--- config.mk ---
export PLATFORM = asap7
export DESIGN_NAME = seg7_scan
export DESIGN_NICKNAME = d
export VERILOG_FILES = /design/src/rtl/seg7_pkg.sv /design/src/rtl/seg7_glyph.sv /design/src/rtl/seg7_scan.sv
export SDC_FILE = /design/constraint.sdc
export NUM_CORES = 1
export LEC_CHECK = 0
export ABC_AREA = 0
export BUFFER_PORTS_ARGS = -buffer_cell BUFx2_ASAP7_75t_R
export CAP_MARGIN = 20
export CORE_MARGIN = 1
export CORE_UTILIZATION = 50
export CORNER = TC
export CTS_CLUSTER_SIZE = 30
export DETAILED_ROUTE_END_ITERATION = 7
export MAX_ROUTING_LAYER = M5
export PLACE_DENSITY = 0.8
export SYNTH_ARGS = -nofsm -noshare
export SYNTH_HDL_FRONTEND = slang
export SYNTH_SLANG_ARGS = --single-unit
--- constraint.sdc ---
# times in ps, capacitances in fF
create_clock -name clk -period 250 [get_ports clk]
set_input_delay 12.5 -clock clk [delete_from_list [all_inputs] [get_ports clk]]
set_output_delay 12.5 -clock clk [all_outputs]
set_load 5 [all_outputs]
--- src/rtl/seg7_pkg.sv ---
// Shared definitions for the seven-segment scan driver: segment vector type,
// segment bit positions and the hex glyph table.
package seg7_pkg;

  typedef logic [6:0] seg7_t;

  localparam int SEG_A = 0;
  localparam int SEG_B = 1;
  localparam int SEG_C = 2;
  localparam int SEG_D = 3;
  localparam int SEG_E = 4;
  localparam int SEG_F = 5;
  localparam int SEG_G = 6;

  localparam seg7_t SEG_OFF = 7'h00;

  // Active-high glyphs, bit order {g,f,e,d,c,b,a}, indexed by nibble value.
  localparam seg7_t GLYPH_TABLE [16] = '{
    7'h3F, 7'h06, 7'h5B, 7'h4F,
    7'h66, 7'h6D, 7'h7D, 7'h07,
    7'h7F, 7'h6F, 7'h77, 7'h7C,
    7'h39, 7'h5E, 7'h79, 7'h71
  };

endpackage

--- src/rtl/seg7_glyph.sv ---
// Combinational hex nibble to active-high segment pattern lookup.
module seg7_glyph
  import seg7_pkg::*;
(
  input  logic [3:0] nibble,
  output seg7_t      glyph
);

  assign glyph = GLYPH_TABLE[nibble];

endmodule

--- src/rtl/seg7_scan.sv ---
// Multiplexed N-digit seven-segment driver with per-frame snapshot and dead time.
// Optional leading-zero blanking is enabled by defining SEG7_LEADING_ZERO_BLANK_EN.
module seg7_scan
  import seg7_pkg::*;
#(
  parameter int N_DIGITS       = 4,
  parameter int REFRESH_DIV    = 50000,
  parameter int DEAD_CYCLES    = 2,
  parameter int SEG_ACTIVE_LOW = 1,
  parameter int AN_ACTIVE_LOW  = 1
) (
  input  logic                  clk,
  input  logic                  rst,
  input  logic [4*N_DIGITS-1:0] value_in,
  input  logic [N_DIGITS-1:0]   dp_in,
  input  logic [N_DIGITS-1:0]   blank_in,
  output logic [6:0]            seg_out,
  output logic                  dp_out,
  output logic [N_DIGITS-1:0]   an_out,
  output logic                  frame_tick
);

  localparam int   CNT_W   = (REFRESH_DIV > 1) ? $clog2(REFRESH_DIV) : 1;
  localparam int   IDX_W   = (N_DIGITS > 1) ? $clog2(N_DIGITS) : 1;
  localparam logic SEG_INV = (SEG_ACTIVE_LOW != 0);
  localparam logic AN_INV  = (AN_ACTIVE_LOW != 0);

  logic [CNT_W-1:0]      cnt;
  logic [IDX_W-1:0]      idx;
  logic [4*N_DIGITS-1:0] snap_value;
  logic [N_DIGITS-1:0]   snap_dp;
  logic [N_DIGITS-1:0]   snap_blank;

  logic                  frame_start;
  logic                  cnt_last;
  logic                  idx_last;
  logic [N_DIGITS-1:0]   blank_mask;
  logic [3:0]            cur_nibble;
  logic                  cur_dp;
  logic                  cur_blank;
  logic                  window_on;
  logic                  lit;
  seg7_t                 glyph;
  logic [N_DIGITS-1:0]   an_next;
  seg7_t                 seg_next;
  logic                  dp_next;

  assign frame_start = (cnt == '0) && (idx == '0);
  assign cnt_last    = (cnt == CNT_W'(REFRESH_DIV - 1));
  assign idx_last    = (idx == IDX_W'(N_DIGITS - 1));

  always_ff @(posedge clk) begin
    if (rst) begin
      cnt        <= '0;
      idx        <= '0;
      snap_value <= '0;
      snap_dp    <= '0;
      snap_blank <= '0;
    end else begin
      if (frame_start) begin
        snap_value <= value_in;
        snap_dp    <= dp_in;
        snap_blank <= blank_in;
      end
      if (cnt_last) begin
        cnt <= '0;
        idx <= idx_last ? '0 : idx + IDX_W'(1);
      end else begin
        cnt <= cnt + CNT_W'(1);
      end
    end
  end

`ifdef SEG7_LEADING_ZERO_BLANK_EN
  logic upper_zero;

  // Walk down from the top digit; stop blanking at the first non-zero nibble.
  always_comb begin
    blank_mask = snap_blank;
    upper_zero = 1'b1;
    for (int i = N_DIGITS - 1; i > 0; i--) begin
      upper_zero = upper_zero && (snap_value[4*i +: 4] == 4'h0);
      if (upper_zero) blank_mask[i] = 1'b1;
    end
  end
`else
  always_comb begin
    blank_mask = snap_blank;
  end
`endif

  always_comb begin
    cur_nibble = 4'h0;
    cur_dp     = 1'b0;
    cur_blank  = 1'b0;
    for (int i = 0; i < N_DIGITS; i++) begin
      if (idx == IDX_W'(i)) begin
        cur_nibble = snap_value[4*i +: 4];
        cur_dp     = snap_dp[i];
        cur_blank  = blank_mask[i];
      end
    end
  end

  seg7_glyph u_glyph (
    .nibble (cur_nibble),
    .glyph  (glyph)
  );

  assign window_on = (cnt >= CNT_W'(DEAD_CYCLES));
  assign lit       = window_on && !cur_blank;

  always_comb begin
    an_next = '0;
    for (int i = 0; i < N_DIGITS; i++) begin
      an_next[i] = lit && (idx == IDX_W'(i));
    end
    seg_next = lit ? glyph : SEG_OFF;
    dp_next  = lit && cur_dp;
  end

  // Output registers: polarity is applied here so idle levels track the parameters.
  always_ff @(posedge clk) begin
    if (rst) begin
      seg_out    <= {7{SEG_INV}};
      dp_out     <= SEG_INV;
      an_out     <= {N_DIGITS{AN_INV}};
      frame_tick <= 1'b0;
    end else begin
      seg_out    <= seg_next ^ {7{SEG_INV}};
      dp_out     <= dp_next ^ SEG_INV;
      an_out     <= an_next ^ {N_DIGITS{AN_INV}};
      frame_tick <= frame_start;
    end
  end

endmodule
==> metrics.md <==
| Metric | Value |
|---|---|
| Syn Nets | `301` |
| Clock Tree Root | `BUFx2` |
| Pin count of the biggest net entering global routing | `29` |
| Pins Over Slew Limit | `0` |
| Worst reg2reg path startpoint | `cnt[10]$_SDFF_PP0_` |
| Pre-CTS WS | `-18.69 ps` |
| # rows | `32` |
| Max-Cap Viols | `0` |
| Clock latency at the later pin of the worst-skew pair | `between 60 and 70 ps` |
| DR pass1 iterations | `4` |
| Cell Pwr Density | `11190 nW/um2` |
| Hold Path Class | `primary input to flop` |
| Mapped cell area | `38.78 um2` |
| DRT antenna net count | `0` |
| Register-to-Register Path Depth | `7` |
| Layout cell share with drive strength beyond 1 | `0.5809` |
| CP max FO | `6` |
| Detailed-route DRC error count | `0` |
| Most common cell after layout, fill and taps aside | `BUFx2` |
| RePlAce Congestion | `a little under 0.6` |
| Slew HR | `0.8186` |
| Input/output buffers | `38` |
| Initial Util | `0.5131` |
| Diodes inserted | `0` |
| Synthesized area per cell | `0.1410 um2` |
| Worst Clk Skew | `7.794 ps` |
| CP required | `around 300 ps` |
| Failing checks | `negative setup slack` |
| RSZ-0062 raised after global routing | `yes` |
| CTS Buf Count | `5` |
| Drt wl/cell | `roughly 1.5 um` |
| CTS tree | `built` |
| Final period util | `1.072` |
| Clock tree buffer depth | `2` |
| WS Path Type | `flop to flop` |
| Final nets | `433` |
| Clock sinks | `55` |
| Netlist cell types | `28` |
| 1st-iter DRT viols | `just over 70` |
| Commonest cells after routing, fill and taps aside | `BUFx2, DFFHQNx1, BUFx3` |
| Synth area leaders | `DFFHQNx1, OA211x2, NAND2x1` |
| Post-detail-place hpwl | `around 450 um` |
| Worst slew pin tran | `between 50 and 60 ps` |
| Endpoints failing setup | `32` |
| Worst hold margin | `slightly above 9 ps` |
| Worst Path Arrival | `~320 ps` |
| Capture point of the worst path | `snap_dp[3]$_SDFFE_PP0P_` |
| Yosys top cell by area | `DFFHQNx1` |
| Core ar. | `~76 um2` |
| Post-route setup TNS | `-321.5 ps` |
| Syn Inst Count | `275` |
| Die width | `between 10 and 15 um` |
| Top cell type's share of synthesized area | `0.4135` |
| Grt total ovfl | `0` |
| Post-route minimum period | `between 200 and 300 ps` |
| Seq cells post-synth | `55` |
| Kind of end point of the critical path | `flop` |
| Synthesis-to-finish area growth | `34.77%` |
| Routed vias/inst | `approximately 6.1` |
| Setup ws final | `-18.02 ps` |
| R2R setup slack | `-18 ps` |
| Post-synthesis sequential area ratio | `0.4135` |
| Outcome | `finished, violations left` |
| Worst reg2reg path endpoint | `snap_dp[3]$_SDFFE_PP0P_` |
| F_max | `between 3 and 4 GHz` |
| Critical Path Source Type | `flop` |
| Clock Pin Slew Worst Setup and Hold Paths | `49 ps` |
| Yosys warnings | `1` |
| WL final | `approximately 730 um` |
| VDD IR max | `roughly 3900 uV` |
| Fill cells | `310` |
| Number of global-route vias before repair | `~2700` |
| Gr usage total | `0.1036` |
| I/O Pins | `39` |
| Die Ht | `~11 um` |
| Die area | `~120 um2` |
| Setup crit start | `cnt[10]$_SDFF_PP0_` |
| DR vias | `about 2900` |
| Leak | `approximately 50 nW` |
| Final Hold Viols | `0` |
| H-tree levels | `2` |
| First-pass GRT wire length | `approximately 1.2 mm` |
-- report_power, final --
| part | total [W] | switching (W) | internal [W] | leakage (nW) |
|---|---|---|---|---|
| clock | 0.000127 | 0.0000812 | 0.0000462 | 0.861 |
| sequential | 0.000301 | 0.0000153 | 0.000286 | 12.2 |
| combinational | 0.000157 | 0.0000689 | 0.0000877 | 37.3 |
-- critical path, cell delays in order (launching register included) --
cell      delay, ps
DFFHQNx1         64
AND4x1           37
NAND2x1          13
OR5x1            55
BUFx6f           26
BUFx12f          21
NAND2x1          11
OA211x2          28
-- cell usage after synthesis (all sizes together) --
cell type and instances:
OA211 31, AO211 11, AOI22 1, AOI211 6, DFFHQN 55, AO221 6
NOR2 2, OR5 3, OR4 5, AND3 14, XOR2 4, OR2 7
BUF 17, AO21 7, INV 20, NOR3 1, AOI21 1, XNOR2 2
AND2 24, AND4 5, NAND2 39, OR3 10, OAI21 3, MAJ 1
-- cell families (layout without fill, tap and decap cells) --
family / after synthesis / after routing / share of synthesized area
buf+inv: 37 / 169 / 0.06128
compound gates: 66 / 67 / 0.2406
simple gates: 110 / 110 / 0.2564
fa+ha+maj: 1 / 1 / 0.003383
flops: 55 / 55 / 0.4135
xor+xnor: 6 / 6 / 0.02481
-- through the flow --
step / instances / util / power (W) / cell area, um2
6_report: 472 / 0.6916 / 0.0005849 / 52.27
5_1_grt: 472 / 0.6916 / 0.0005999 / 52.27
4_1_cts: 466 / 0.6798 / 0.0005824 / 51.38
3_5_place_dp: 398 / 0.6011 / 0.0004379 / 45.43
3_3_place_gp: 398 / 0.6011 / 0.0004365 / 45.43
2_1_floorplan: 275 / - / 0.0004174 / 39.07
-- cell type report --
cell class	count	area, um2	area share
clock inverter	1	0.07290	0.001395
inverter	20	0.9040	0.01729
clock buffer	7	0.6853	0.01311
timing repair buffer	141	11.74	0.2245
tap	64	1.866	0.03570
multi-input combinational	184	20.97	0.4011
sequential	55	16.04	0.3068
-- routing by layer --
layer / up-vias / wire [um] / global-route usage
M7: - / 0 / -
M6: 0 / 0 / -
M5: 0 / 19 / 0.02556
M4: 17 / 55 / 0.01961
M3: 134 / 355 / 0.1585
M2: 1514 / 295 / 0.1836
M1: 1234 / - / -
-- registers in the layout, summed over array words and instances (netlist names) --
signal,count
snap_dp,4
snap_value,16
an_out,4
frame_tick,1
idx,2
cnt,16
blank_mask,4
dp_out,1
seg_out,7
-- worst min path at each step --
stage	from	end	slack [ps]	depth (start not counted)
after floorplan	rst	frame_tick$_SDFF_PP0_	10	1
after global placement	rst	frame_tick$_SDFF_PP0_	36	2
after detailed placement	rst	frame_tick$_SDFF_PP0_	36	2
after CTS	value_in[0]	snap_value[0]$_SDFFE_PP0P_	9	4
after global routing	value_in[8]	snap_value[8]$_SDFFE_PP0P_	6	4
final	value_in[3]	snap_value[3]$_SDFFE_PP0P_	9	4
-- timing repair --
action                                 CTS  global route
hold buffers                            51             0
pin swaps                                7             5
setup buffers                            5             7
setup endpoints to repair               35            44
gates cloned                             4             0
gates resized for setup                 16             5
endpoints found under the hold margin   25             0
No activity file was read; power rests on OpenSTA's default activity.
